===== config.mk =====
export PLATFORM = ihp-sg13g2
export DESIGN_NAME = ft_tx_framer
export DESIGN_NICKNAME = d
export VERILOG_FILES = /design/src/rtl/ft_tx_framer.sv
export SDC_FILE = /design/constraint.sdc
export NUM_CORES = 1
export LEC_CHECK = 0
export BUFFER_PORTS_ARGS = -buffer_cell sg13g2_buf_2
export CAP_MARGIN = 20
export CORE_AREA = 20 20 124 127
export DETAILED_ROUTE_END_ITERATION = 10
export DIE_AREA = 0 0 144 147
export PLACE_DENSITY = 0.58
export SYNTH_ARGS = -nofsm -noshare
export SYNTH_HDL_FRONTEND = slang
export SYNTH_SLANG_ARGS = --single-unit

===== constraint.sdc =====
create_clock -name clk -period 2.4 [get_ports clk]
set_input_delay 0.12 -clock clk [delete_from_list [all_inputs] [get_ports clk]]
set_output_delay 0.12 -clock clk [all_outputs]
set_load 0.1 [all_outputs]

===== src/rtl/ft_tx_framer.sv =====
// Frame builder feeding the FT245 write port: 4-byte header (sync word plus
// frame counter) followed by FRAME_BYTES payload bytes from a show-ahead FIFO.
module ft_tx_framer #(
    parameter int unsigned FRAME_BYTES = 614400,
    parameter logic [7:0]  SYNC0       = 8'hA5,
    parameter logic [7:0]  SYNC1       = 8'h5A
) (
    input  logic        clk,
    input  logic        rst_n,
    input  logic        en,
    input  logic        frame_start,
    input  logic        ovr_clr,
    input  logic [7:0]  fifo_q,
    input  logic        fifo_empty,
    output logic        fifo_rdreq,
    input  logic        wr_ready,
    output logic        wr,
    output logic [7:0]  write_data,
    output logic [15:0] frame_cnt,
    output logic        busy,
    output logic        overrun
);

    localparam int unsigned    BCW  = $clog2(FRAME_BYTES + 1);
    localparam logic [BCW-1:0] LAST = BCW'(FRAME_BYTES - 1);

    typedef enum logic [1:0] {
        IDLE,
        HEADER,
        PAYLOAD
    } state_t;

    state_t         state, state_nx;
    logic [1:0]     hdr_idx, hdr_idx_nx;
    logic [BCW-1:0] byte_cnt, byte_cnt_nx;
    logic [15:0]    frame_cnt_nx;
    logic           overrun_nx;
    logic           xfer;
    logic           last_xfer;

    always_ff @(posedge clk or negedge rst_n) begin
        if (!rst_n) begin
            state     <= IDLE;
            hdr_idx   <= '0;
            byte_cnt  <= '0;
            frame_cnt <= '0;
            overrun   <= 1'b0;
        end else begin
            state     <= state_nx;
            hdr_idx   <= hdr_idx_nx;
            byte_cnt  <= byte_cnt_nx;
            frame_cnt <= frame_cnt_nx;
            overrun   <= overrun_nx;
        end
    end

    always_comb begin
        state_nx     = state;
        hdr_idx_nx   = hdr_idx;
        byte_cnt_nx  = byte_cnt;
        frame_cnt_nx = frame_cnt;
        wr           = 1'b0;
        fifo_rdreq   = 1'b0;
        write_data   = '0;
        busy         = 1'b0;
        xfer         = 1'b0;
        last_xfer    = 1'b0;

        case (state)
            IDLE: begin
                if (frame_start && en) begin
                    state_nx   = HEADER;
                    hdr_idx_nx = '0;
                end
            end
            HEADER: begin
                busy = 1'b1;
                wr   = wr_ready;
                case (hdr_idx)
                    2'd0:    write_data = SYNC0;
                    2'd1:    write_data = SYNC1;
                    2'd2:    write_data = frame_cnt[15:8];
                    default: write_data = frame_cnt[7:0];
                endcase
                xfer = wr && wr_ready;
                if (xfer) begin
                    hdr_idx_nx = hdr_idx + 2'd1;
                    if (hdr_idx == 2'd3) begin
                        state_nx    = PAYLOAD;
                        byte_cnt_nx = '0;
                    end
                end
            end
            PAYLOAD: begin
                busy       = 1'b1;
                write_data = fifo_q;
                wr         = wr_ready && !fifo_empty;
                fifo_rdreq = wr && wr_ready;
                xfer       = wr && wr_ready;
                if (xfer) begin
                    byte_cnt_nx = byte_cnt + 1'b1;
                    if (byte_cnt == LAST) begin
                        last_xfer    = 1'b1;
                        frame_cnt_nx = frame_cnt + 16'd1;
                        // A start pulse landing on the final byte chains straight into the next header.
                        if (frame_start && en) begin
                            state_nx   = HEADER;
                            hdr_idx_nx = '0;
                        end else begin
                            state_nx = IDLE;
                        end
                    end
                end
            end
            default: state_nx = IDLE;
        endcase

        if (frame_start && busy && !last_xfer)
            overrun_nx = 1'b1;
        else if (ovr_clr)
            overrun_nx = 1'b0;
        else
            overrun_nx = overrun;
    end

endmodule


Word-level counts from Yosys, hierarchy flattened
Index checks and enable logic that the tools add are counted.
{"block": "word_totals", "out_inout_bits": 28, "register_bits": 41}
{"block": "op_classes", "n_mux": 26, "addsub": 3, "n_reduce_logical": 17, "eq_ne": 11}
{"op": "2-to-1 mux 20 bit", "n": 3}
{"op": "one-hot mux 20 bit (2 select lines)", "n": 1}
{"op": "one-hot mux 8 bit (3 select lines)", "n": 1}
{"op": "adder 20 x 1 -> 20 bit, second input constant", "n": 1}
{"op": "equality test 20 bit, second input constant", "n": 1}
{"op": "2-to-1 mux 2 bit", "n": 9}
{"op": "adder 16 x 1 -> 16 bit, second input constant", "n": 1}
{"op": "one-hot mux 8 bit (2 select lines)", "n": 1}
{"op": "one-hot mux 2 bit (3 select lines)", "n": 2}
{"op": "!= test 2 bit, second input constant", "n": 5}
{"op": "2-to-1 mux 1 bit", "n": 8}
{"op": "AND reduction 4 bit", "n": 2}
{"op": "equality test 2 bit, second input constant", "n": 3}
{"op": "logical AND 1 bit", "n": 5}
{"op": "AND reduction 5 bit", "n": 1}
{"op": "equality test 2 x 1 -> 1 bit, second input constant", "n": 2}
{"op": "logical NOT 2 bit", "n": 2}
{"op": "nonzero test 2 bit", "n": 2}
{"op": "AND reduction 3 bit", "n": 1}
{"op": "nonzero test 3 bit", "n": 1}
{"op": "adder 2 x 1 -> 2 bit, second input constant", "n": 1}
{"op": "logical NOT 1 bit", "n": 2}
{"op": "one-hot mux 1 bit (2 select lines)", "n": 1}
{"op": "OR reduction 2 bit", "n": 1}

Longest topological paths before layout
Gate-level depths: netlist (run 1).
{"block": "depth", "ltp_word": 8, "depth_mapped": 7, "mapped_depth_nobuf": 6}

Worst setup path after synthesis (run 1)
No wires, ideal clock.
{"block": "synth_timing", "path_type": "register -> output", "from": "register frame_cnt[9]", "to": "output write_data[1]", "arrival_time_ps": 1498, "n_path_buf": 0, "path_slack_ps": 782, "path_stages_with_launch": 4, "path_cell_list": "dfrbpq_1 > a21o_1 > o21ai_1 > o21ai_1"}
{"block": "synth_between", "elab_chain_len": 2}
{"element": "start: declaration", "line": "19", "text": "output logic [15:0] frame_cnt,"}
{"element": "start signal: assignment", "line": "52", "text": "frame_cnt <= frame_cnt_nx;"}
{"element": "one-hot mux 8 bit (3 select lines)", "line": "79", "text": "case (hdr_idx)"}
{"element": "one-hot mux 8 bit (2 select lines)", "line": "69", "text": "case (state)"}
{"element": "end: declaration", "line": "18", "text": "output logic [7:0] write_data,"}
Every way passes these cells.

Worst setup path after layout (run 1)
{"block": "layout_timing", "from": "register byte_cnt[0]", "to": "register frame_cnt[15]"}
{"block": "layout_between", "elab_chain_len": 2}
{"element": "start: declaration", "line": "35", "text": "logic [BCW-1:0] byte_cnt, byte_cnt_nx;"}
{"element": "start signal: assignment", "line": "51", "text": "byte_cnt <= byte_cnt_nx;"}
{"element": "equality test 20 bit", "line": "102", "text": "if (byte_cnt == LAST) begin"}
{"element": "AND reduction 3 bit (no line)"}
Every way passes these cells.
A chain may end at the register's enable or synchronous reset.

==> results_dict.tcl, run 1 <==
set metrics [dict create \
    ir_drop_mv 4.73 \
    rr_startpoint "byte_cnt[0]$_DFFE_PN0P_" \
    drt-metal2-wl_mm 4.27 \
    worstReg2RegEnd "frame_cnt[15]$_DFFE_PN0P_" \
    route.metal4.wl_um 105 \
    status "finished, final reports clean" \
    wire_per_inst_um 25.9 \
    intPower_w 0.00136 \
    cts.sinks 41 \
    die-width_um 144 \
    required_ns 2.51 \
    clk_latency_ns 0.23 \
    io_pins 43 \
    fin_tns_setup_ns 0 \
    rows 27 \
    dr_wl_metal3_mm 3.79 \
    max-cap-violations 0 \
    rsz0062_at_grt "no" \
    cpPeakStageDelay_ns 0.32 \
    pre_cts_ws_ns 0.780 \
    fin_crit_sh 0.673 \
    drt_pass1_iterations 4 \
    fp.coreArea_um2 10600 \
    p_leak_nw 382 \
    seq_area_um2 2010 \
    grt_pass1_vias 2088 \
    postCtsResizedCells 0 \
    slowest_stage "nand4_1" \
    area_growth_pct 14.6 \
    multiInputGateArea_um2 1930 \
    antenna_found_initial 0 \
    pwr-share-seq 0.500 \
    path_class "flip-flop to flip-flop" \
    synth_nets 263 \
    ff2ff_path_depth 6 \
    path_max_fanout 8 \
    setup.worst_path.end_class "flip-flop" \
    drt_drc_violations_left 0 \
    globalRoute.totalOverflow 0 \
    avgSynthCellArea_um2 16.5 \
    track_usage 0.0553 \
    root_buffer "buf_4" \
    ys_ff_latch 41 \
    port-buffer-count 42 \
    path_cells "nand4_1 > nor3_2 > and4_1 > buf_1 > nand4_1 > xnor2_1" \
    cts_buffer_depth 2 \
    drtAntennaViolNets 0 \
    finClkSkew_ns 0.00400 \
    cp_common_cell "nand4_1" \
    fin_ws_ns 0.786 \
    hold_end "overrun$_DFFE_PN0P_" \
    syn_area_um2 4090 \
    critPathBufInv 1 \
    slew_viol_final 0 \
    critPathLaunchType "flip-flop" \
    dieArea_um2 21200 \
    cts_tree "done" \
    ctsHoldBuffers 0 \
    worstHoldStart "ovr_clr" \
    hold_class "input port to flip-flop" \
    dieHeight_um 147 \
    hpwlAfterDp_mm 6.37 \
    grt_max_degree 9 \
    viasPerCell 6.21 \
    switchingPower_w 0.000787 \
    synthFlopType "dfrbpq_1" \
    holdPathStages 3 \
    combPwrFrac 0.355 \
    place_congestion 0.544 \
    fillers 670 \
    cts_made_buffers 9 \
    critPathTopFamily "simple AND/OR/NAND/NOR gates" \
    switching_share 0.366 \
    pwr_density_cell_nw_per_um2 459 \
    grt_pass1_wl_mm 13.2 \
    hold_violations 0 \
    routed_wl_mm 8.17 \
    htree_num_levels 3 \
    max_freq_mhz 619 \
    ys.warnings.count 1 \
    taps 0 \
    slew_headroom 0.837 \
    worstPathArrival_ns 1.73 \
    r2r_slack_ns 0.79 \
    cp-startpoint "byte_cnt[0]$_DFFE_PN0P_" \
    ys_seq_area_frac 0.492 \
    finalSetupViolCount 0 \
    start_util 0.386 \
    clkSlewWorstSetupHoldPaths_ns 0.04 \
    ys_types 29 \
    worst_pin_slew_ns 0.410 \
    drive_gt1_frac 0.178 \
    dr.first_iter.drc_count 121 \
    syn_inst 248 \
    num_vias 1956 \
    period_minus_slack_ns 1.61 \
    antenna_cells 0 \
    p_clk_frac 0.145 \
    nets 325 \
    drv_fanout 0 \
    post-cts-setup-buffers 0 \
]
-- Yosys cell counts, types with 2 or more instances --
cell type,number,share of area
a21o_1,16,0.050
a21oi_1,5,0.011
a221oi_1,4,0.014
and2_1,5,0.011
and4_1,4,0.014
buf_1,5,0.0089
dfrbpq_1,41,0.49
inv_1,14,0.019
nand2_1,27,0.048
nand2b_1,5,0.011
nand3_1,16,0.036
nand3b_1,3,0.0093
nand4_1,11,0.029
nor2_1,19,0.034
nor2b_1,5,0.011
nor3_1,6,0.013
nor4_1,3,0.0080
nor4_2,2,0.011
o21ai_1,24,0.053
or3_1,2,0.0062
xnor2_1,19,0.067
xor2_1,5,0.018
-- flip-flops by register name, indices dropped and copies added, names as in the netlist --
| register | count |
|---|---|
| byte_cnt | 20 |
| hdr_idx | 2 |
| frame_cnt | 16 |
| state | 2 |
| overrun | 1 |
-- worst max-delay path by stage --
stage,end,slack (ns),depth (start not counted)
2_1_floorplan,write_data[1],0.78,3
3_3_place_gp,frame_cnt[15]$_DFFE_PN0P_,0.81,6
3_5_place_dp,frame_cnt[15]$_DFFE_PN0P_,0.78,6
4_1_cts,frame_cnt[15]$_DFFE_PN0P_,0.77,6
5_1_grt,frame_cnt[15]$_DFFE_PN0P_,0.62,6
6_report,frame_cnt[15]$_DFFE_PN0P_,0.79,6
-- cell usage in the layout, fill, tap and decap left out, types with 4 or more instances in the layout --
master and instances:
buf_2 42, dfrbpq_1 41, buf_1 16, nand4_1 11, and2_1 5, nand2_1 27, inv_1 21, buf_4 9
a221oi_1 4, o21ai_1 24, xnor2_1 19, a21oi_1 5, nand3_1 16, a21o_1 16, nor3_1 6, nand2b_1 5
and4_1 4, nor2_1 19, nor2b_1 5, xor2_1 5
-- logic make-up after synthesis --
| logic type | count (synthesis) | share of synthesized area |
|---|---|---|
| flip-flops | 41 | 0.492 |
| buffers and inverters | 21 | 0.0355 |
| XOR/XNOR | 24 | 0.0853 |
| multiplexers | 1 | 0.00444 |
| AO/OA/AOI/OAI | 49 | 0.128 |
| AND/OR/NAND/NOR | 112 | 0.255 |
-- power groups by stage --
| stage | clock [W] | combinational (W) | sequential (W) |
|---|---|---|---|
| floorplan | 0 | 0.000583 | 0.00110 |
| global placement | 0 | 0.000765 | 0.00108 |
| detailed placement | 0 | 0.000765 | 0.00109 |
| CTS | 0.000322 | 0.000768 | 0.00107 |
| global route | 0.000351 | 0.000810 | 0.00108 |
| finish | 0.000311 | 0.000763 | 0.00107 |
-- metal layers --
layer	share of wire	vias up	global-route usage
Metal5	0	-	0
Metal4	0.013	0	0
Metal3	0.46	24	0.0890
Metal2	0.52	905	0.139
Metal1	-	1027	-
-- stage by stage --
| step | power (W) | cell area, µm² | cells | utilization | hold WS [ns] |
|---|---|---|---|---|---|
| final | 0.00215 | 4680 | 315 | 0.443 | 0.0715 |
| after global routing | 0.00224 | 4680 | 315 | 0.443 | 0.0445 |
| after CTS | 0.00216 | 4680 | 315 | 0.443 | 0.0606 |
| after detailed placement | 0.00185 | 4510 | 299 | 0.427 | 0.294 |
| after global placement | 0.00185 | 4510 | 299 | 0.427 | 0.293 |
| after floorplan | 0.00168 | 4090 | 248 | - | 0.217 |
-- area by class of cell --
type                       instances  share of cell area
clock buffer                       9              0.0279
clock inverter                     7             0.00814
inverter                          14              0.0163
multi-input combinational        186               0.413
sequential                        41               0.429
timing repair buffer              58               0.106
-- worst reg2reg max path: stages (launching register included) --
cell	delay, ns
dfrbpq_1	0.24
nand4_1	0.32
nor3_2	0.26
and4_1	0.24
buf_1	0.17
nand4_1	0.16
xnor2_1	0.12
Power figures use the tool's default switching activity.
==> inputs of run 2 (changes only) <==
--- a/config.mk
+++ b/config.mk
@@ -5,11 +5,12 @@
 export SDC_FILE = /design/constraint.sdc
 export NUM_CORES = 1
 export LEC_CHECK = 0
+export ABC_AREA = 1
 export BUFFER_PORTS_ARGS = -buffer_cell sg13g2_buf_2
 export CAP_MARGIN = 20
-export CORE_AREA = 20 20 124 127
+export CORE_AREA = 20 20 122 125
 export DETAILED_ROUTE_END_ITERATION = 10
-export DIE_AREA = 0 0 144 147
+export DIE_AREA = 0 0 142 145
 export PLACE_DENSITY = 0.58
 export SYNTH_ARGS = -nofsm -noshare
 export SYNTH_HDL_FRONTEND = slang
==> constraint.sdc (replaced) <==
create_clock -name clk -period 1.65 [get_ports clk]
set_input_delay 0.0825 -clock clk [delete_from_list [all_inputs] [get_ports clk]]
set_output_delay 0.0825 -clock clk [all_outputs]
set_load 0.1 [all_outputs]
==> run 2 against run 1 <==
Critical path type unchanged. Global-route usage shrank 0.46 points. Largest power group unchanged. Critical path depth grew 4. Highest routed layer unchanged. Count of clock-buffer cells in the layout is the same.
==> results_dict.tcl, run 2 <==
set metrics [dict create \
    status "finished, final reports clean" \
    ir_drop_mv 6.35 \
    rows 27 \
    dieHeight_um 145 \
    switchingPower_w 0.000420 \
    io_pins 43 \
    utilization 0.454 \
    p_leak_nw 375 \
    clkSlewWorstSetupHoldPaths_ns 0.04 \
    p_clk_frac 0.203 \
    critPathLaunchType "flip-flop" \
    cts_made_buffers 9 \
    worst_pin_slew_ns 0.221 \
    stdcell_area_um2 4720 \
    pwr_density_cell_nw_per_um2 462 \
    viasPerCell 5.38 \
    setup.worst_path.end_class "flip-flop" \
    dr_wl_metal3_mm 3.18 \
    netlist_top_cells_area "dfrbpq_1 (51%), nand2_1 (7.0%), inv_1 (6.1%)" \
    cts.sinks 41 \
    routed_wl_mm 7.37 \
    drv_fanout 0 \
    drive_gt1_frac 0.206 \
    yosysMostFrequentCell "inv_1" \
    antenna_found_initial 0 \
    grt_max_degree 9 \
    avgSynthCellArea_um2 14.7 \
    cts_buffer_depth 2 \
    area_growth_pct 20.1 \
    ys_ff_latch 41 \
    intPower_w 0.00176 \
    path_class "flip-flop to flip-flop" \
    track_usage 0.0508 \
    largest_reg_flops 20 \
    fillers 632 \
    grt_pass1_wl_mm 11.5 \
    worstPathArrival_ns 1.60 \
    wire_per_inst_um 21.1 \
    instances_no_fill 349 \
    syn_area_um2 3930 \
    period_minus_slack_ns 1.49 \
    slew_viol_final 0 \
    port-buffer-count 42 \
    path_max_fanout 6 \
    dpl_cell_area_um2 4430 \
    ys_types 25 \
    hold_class "input port to flip-flop" \
    taps 0 \
    clk_latency_ns 0.23 \
    start_util 0.378 \
    synth_top_cell_by_area "dfrbpq_1" \
    largestRegisters "byte_cnt: 20 flops, frame_cnt: 16 flops" \
    highest_layer "Metal4" \
    htree_num_levels 3 \
    layout_commonest_cell "inv_1" \
    pwr-share-seq 0.690 \
    drt-metal2-wl_mm 4.08 \
    ys_seq_area_frac 0.511 \
    hold_violations 0 \
    root_buffer "buf_4" \
    num_vias 1878 \
    synthTopCellsByCount "inv_1 (44), dfrbpq_1 (41), nand2_1 (38), nor2_1 (29), o21ai_1 (25)" \
    ys.warnings.count 1 \
    dieArea_um2 20600 \
    regMostFlops "byte_cnt" \
    place_congestion 0.479 \
    dp_cells 322 \
    synth_top_area_frac 0.511 \
    syn_inst 267 \
    required_ns 1.76 \
    layout_common_cells "inv_1 (51), buf_2 (43), nand2_1 (37)" \
    drtAntennaViolNets 0 \
    antenna_cells 0 \
    drt_drc_violations_left 0 \
    die-width_um 142 \
    dr.first_iter.drc_count 70 \
    route.metal4.wl_um 104 \
    fin_tns_setup_ns 0 \
    cts_tree "done" \
    switching_share 0.192 \
    globalRoute.totalOverflow 0 \
    fp.coreArea_um2 10400 \
    fin_crit_sh 0.905 \
    slowest_stage "dfrbpq_1" \
    cpPeakStageDelay_ns 0.19 \
    max_freq_mhz 670 \
    hpwlAfterDp_mm 5.82 \
    finalSetupViolCount 0 \
    max-cap-violations 0 \
    finClkSkew_ns 0.00503 \
    slew_headroom 0.912 \
    nets 359 \
    synth_nets 282 \
    synthFlopType "dfrbpq_1" \
    drt_pass1_iterations 4 \
    fin_hold_ws_ns 0.0304 \
    path_cells "nand2_2 > nor2b_2 > nand2_2 > nor2_2 > nand3_1 > nor3_2 > nand4_1 > nor3_2 > nand3_1 > xnor2_1" \
    combPwrFrac 0.107 \
    grt_pass1_vias 1934 \
]
## run 2: cell count changes after synthesis, sizes merged, moves of 7 or more
cell,change
a21o,-11
a21oi,+11
inv,+30
nand2,+13
nand4,-8
nor2,+11
nor3,+7
## run 2: routing by layer
layer	vias to the layer above	global-route usage
Metal1	1054	-
Metal5	-	0
Metal3	20	0.0791
Metal2	804	0.129
Metal4	0	0
## run 2: cells by family after synthesis
| family | count (synthesis) | share of synthesized area |
|---|---|---|
| buffers and inverters | 48 | 0.0684 |
| xor gates and xnor gates | 14 | 0.0517 |
| DFF | 41 | 0.511 |
| and+or+nand+nor | 115 | 0.248 |
| AOI/OAI and AO/OA | 49 | 0.121 |
## run 2: what timing repair did
action / CTS / global route
hold buffers: 1 / 0
gates resized for setup: 0 / 9
setup buffers: 0 / 10
endpoints found under the hold margin: 1 / 0
endpoints found under the setup margin: 0 / 7
## run 2: final timing paths
| kind | end | cells past startpoint | slack, ns | from |
|---|---|---|---|---|
| max | frame_cnt[15]$_DFFE_PN0P_ | 10 | 0.16 | byte_cnt[1]$_DFFE_PN0P_ |
| min | overrun$_DFFE_PN0P_ | 3 | 0.03 | frame_start |
| max reg2reg | frame_cnt[15]$_DFFE_PN0P_ | 10 | 0.16 | byte_cnt[1]$_DFFE_PN0P_ |
| min reg2reg | overrun$_DFFE_PN0P_ | 2 | 0.30 | overrun$_DFFE_PN0P_ |
| max in group asynchronous | byte_cnt[0]$_DFFE_PN0P_ | 3 | 1.10 | rst_n |
| min in group asynchronous | frame_cnt[3]$_DFFE_PN0P_ | 1 | 0.10 | rst_n |
## run 2: power groups by stage
stage / clock (W) / combinational [W] / sequential [W]
2_1_floorplan: 0 / 0.000164 / 0.00151
3_3_place_gp: 0 / 0.000229 / 0.00152
3_5_place_dp: 0 / 0.000231 / 0.00152
4_1_cts: 0.000460 / 0.000234 / 0.00150
5_1_grt: 0.000497 / 0.000264 / 0.00151
6_report: 0.000443 / 0.000233 / 0.00150
## run 2: per-stage QoR
step / worst slack, ns / total power [W]
after floorplan: 0.0143 / 0.00168
after global placement: 0.122 / 0.00175
after detailed placement: 0.104 / 0.00175
after CTS: 0.0856 / 0.00220
after global routing: -0.00275 / 0.00227
final: 0.157 / 0.00218
## run 2: critical path, delay by kind of cell, from the launching register on
family / cells / cell delay, ns
xor+xnor: 1 / 0.11
flops: 1 / 0.19
simple gates: 9 / 1.07
## run 2: area by class of cell
| type | count | area [µm²] | area share |
|---|---|---|---|
| Sequential cell | 41 | 2020 | 0.428 |
| Multi-Input combinational cell | 178 | 1670 | 0.355 |
| Timing Repair Buffer | 70 | 619 | 0.131 |
| Inverter | 44 | 240 | 0.0507 |
| Clock buffer | 9 | 131 | 0.0277 |
| Clock inverter | 7 | 38.1 | 0.00807 |
==> inputs of run 3 (changes only) <==
--- a/config.mk
+++ b/config.mk
@@ -11,7 +11,7 @@
 export CORE_AREA = 20 20 122 125
 export DETAILED_ROUTE_END_ITERATION = 10
 export DIE_AREA = 0 0 142 145
-export PLACE_DENSITY = 0.58
+export PLACE_DENSITY = 0.6
 export SYNTH_ARGS = -nofsm -noshare
 export SYNTH_HDL_FRONTEND = slang
 export SYNTH_SLANG_ARGS = --single-unit
==> constraint.sdc (replaced) <==
create_clock -name clk -period 1.3 [get_ports clk]
set_input_delay 0.065 -clock clk [delete_from_list [all_inputs] [get_ports clk]]
set_output_delay 0.065 -clock clk [all_outputs]
set_load 0.1 [all_outputs]
==> run 3 against run 2 <==
Fmax increased by 4.0%. Via count rose by 11%. First-iteration DRC count rose by 93%. Worst setup slack got worse by 0.29 ns. Flip-flop and latch count did not move. Sequential share of layout area decreased by 5.6 points. Register-to-register slack worse by 0.29 ns. The run now ends with setup timing unresolved. Clock skew decreased by 0.00079 ns.
==> results_dict.tcl, run 3 (synthesis gave the netlist of run 2 again) <==
set metrics [dict create \
    drive_gt1_frac 0.305 \
    num_vias 2076 \
    layout_common_cells "buf_1 (68), inv_1 (47), buf_2 (41)" \
    fp.coreArea_um2 10400 \
    slew_headroom 0.902 \
    setup.worst_path.end_class "flip-flop" \
    p_leak_nw 338 \
    dieArea_um2 20600 \
    cts_buffer_depth 2 \
    fillers 608 \
    cts_made_buffers 9 \
    ff2ff_path_depth 13 \
    taps 0 \
    regMostFlops "byte_cnt" \
    largestRegisters "byte_cnt: 20 flops, frame_cnt: 16 flops" \
    clkSlewWorstSetupHoldPaths_ns 0.04 \
    antenna_cells 0 \
    grt_max_degree 9 \
    worstReg2RegEnd "byte_cnt[18]$_DFFE_PN0P_" \
    utilization 0.526 \
    area_growth_pct 39.0 \
    dr.first_iter.drc_count 135 \
    largest_reg_flops 20 \
    max-cap-violations 0 \
    drtAntennaViolNets 0 \
    worstPathArrival_ns 1.54 \
    route.metal4.wl_um 120 \
    root_buffer "buf_4" \
    routed_wl_mm 8.37 \
    start_util 0.378 \
    critPathLaunchType "flip-flop" \
    hold_violations 0 \
    drt-metal2-wl_mm 4.78 \
    holdPathStages 3 \
    multiInputGateArea_um2 1810 \
    fin_tns_setup_ns -0.681 \
    path_class "flip-flop to flip-flop" \
    drv_fanout 0 \
    fin_crit_sh 1.10 \
    finalSetupViolCount 11 \
    nets 413 \
    io_pins 43 \
    rows 27 \
    grt_pass1_wl_mm 12.9 \
    slew_viol_final 0 \
    antenna_found_initial 0 \
    period_minus_slack_ns 1.44 \
    viasPerCell 5.15 \
    die-width_um 142 \
    grt_pass1_vias 2165 \
    p_clk_frac 0.194 \
    cts.sinks 41 \
    track_usage 0.0561 \
    port-buffer-count 42 \
    dieHeight_um 145 \
    required_ns 1.40 \
    globalRoute.totalOverflow 0 \
    intPower_w 0.00234 \
    max_freq_mhz 697 \
    switching_share 0.204 \
    pwr_density_cell_nw_per_um2 539 \
    place_congestion 0.485 \
    power_w 0.00294 \
    rsz0062_at_grt "yes" \
    r2r_slack_ns -0.14 \
    status "finished with violations" \
    cts_tree "done" \
    fin_hold_ws_ns 0.0274 \
    clk_latency_ns 0.23 \
    combPwrFrac 0.158 \
    drt_drc_violations_left 0 \
    switchingPower_w 0.000602 \
    worstHoldStart "frame_start" \
    rr_startpoint "byte_cnt[0]$_DFFE_PN0P_" \
    drt_pass1_iterations 4 \
    hold_class "input port to flip-flop" \
    ir_drop_mv 9.89 \
    pwr-share-seq 0.648 \
    failed_checks "setup timing" \
    fin_ws_ns -0.135 \
    layout_commonest_cell "buf_1" \
    dr_wl_metal3_mm 3.46 \
    path_max_fanout 3 \
    worst_pin_slew_ns 0.247 \
    seq_area_um2 2030 \
    wire_per_inst_um 20.8 \
    hold_end "overrun$_DFFE_PN0P_" \
    finClkSkew_ns 0.00424 \
    hpwlAfterDp_mm 6.23 \
    htree_num_levels 3 \
]
[run 3: changes by cell type in the layout (fill, tap and decap cells not counted), moves of 4 or more]
cell      before  now
nand2_1       37   24
buf_4         10   14
nor2_1        27   16
nor2_2         4   15
nand2_2        3   16
inv_1         51   47
dfrbpq_2       5   11
buf_8          1    7
buf_1         24   68
dfrbpq_1      36   30
inv_2          0    4
[run 3: worst max path at each step]
stage,slack [ns],endpoint,from,cells after the start
floorplan,-0.24,frame_cnt[15]$_DFFE_PN0P_,frame_cnt[0]$_DFFE_PN0P_,8
finish,-0.14,byte_cnt[18]$_DFFE_PN0P_,byte_cnt[0]$_DFFE_PN0P_,13
detailed placement,-0.12,frame_cnt[3]$_DFFE_PN0P_,byte_cnt[5]$_DFFE_PN0P_,11
global placement,-0.09,byte_cnt[19]$_DFFE_PN0P_,byte_cnt[5]$_DFFE_PN0P_,13
CTS,-0.09,byte_cnt[19]$_DFFE_PN0P_,byte_cnt[1]$_DFFE_PN0P_,13
global route,-0.27,byte_cnt[19]$_DFFE_PN0P_,byte_cnt[1]$_DFFE_PN0P_,13
[run 3: timing repair]
item	in CTS	in global routing
hold buffers	1	0
setup endpoints to repair	18	44
pin swaps	6	12
setup buffers	23	9
gates resized for setup	9	54
hold endpoints to repair	1	0
[run 3: layout make-up]
cell class | count | area share
flip-flops and latches | 41 | 0.371
multi-input cells | 178 | 0.331
repair buffers | 124 | 0.222
inverters | 44 | 0.0452
clock buffers | 9 | 0.0239
clock inverters | 7 | 0.00698
[run 3: power by group through the flow]
stage / clock, W / combinational (W) / sequential (W)
6_report: 0.000572 / 0.000465 / 0.00191
5_1_grt: 0.000635 / 0.000530 / 0.00192
4_1_cts: 0.000587 / 0.000445 / 0.00189
3_5_place_dp: 0 / 0.000363 / 0.00192
3_3_place_gp: 0 / 0.000362 / 0.00191
2_1_floorplan: 0 / 0.000209 / 0.00192
[run 3: critical path, stage by stage (launching register included)]
cell,delay (ns)
dfrbpq_2,0.19
nand2_2,0.06
nor2b_2,0.07
nand2_2,0.06
nor2_2,0.07
buf_1,0.08
nand4_1,0.14
nand2b_1,0.15
nor2_2,0.08
nand3_1,0.13
buf_1,0.11
nand2_2,0.03
nand3b_1,0.08
o21ai_1,0.04
[run 3: metal layers]
| metal | global-route usage | part of all wire |
|---|---|---|
| Metal2 | 0.146 | 0.57 |
| Metal4 | 0 | 0.014 |
| Metal5 | 0 | 0 |
| Metal3 | 0.0852 | 0.41 |
[run 3: per-stage QoR]
step / area (µm²) / setup WS (ns) / cells
after floorplan: 3980 / -0.239 / 267
after global placement: 4790 / -0.0920 / 363
after detailed placement: 4790 / -0.118 / 363
after CTS: 5180 / -0.0919 / 403
after global routing: 5460 / -0.271 / 403
final: 5460 / -0.135 / 403
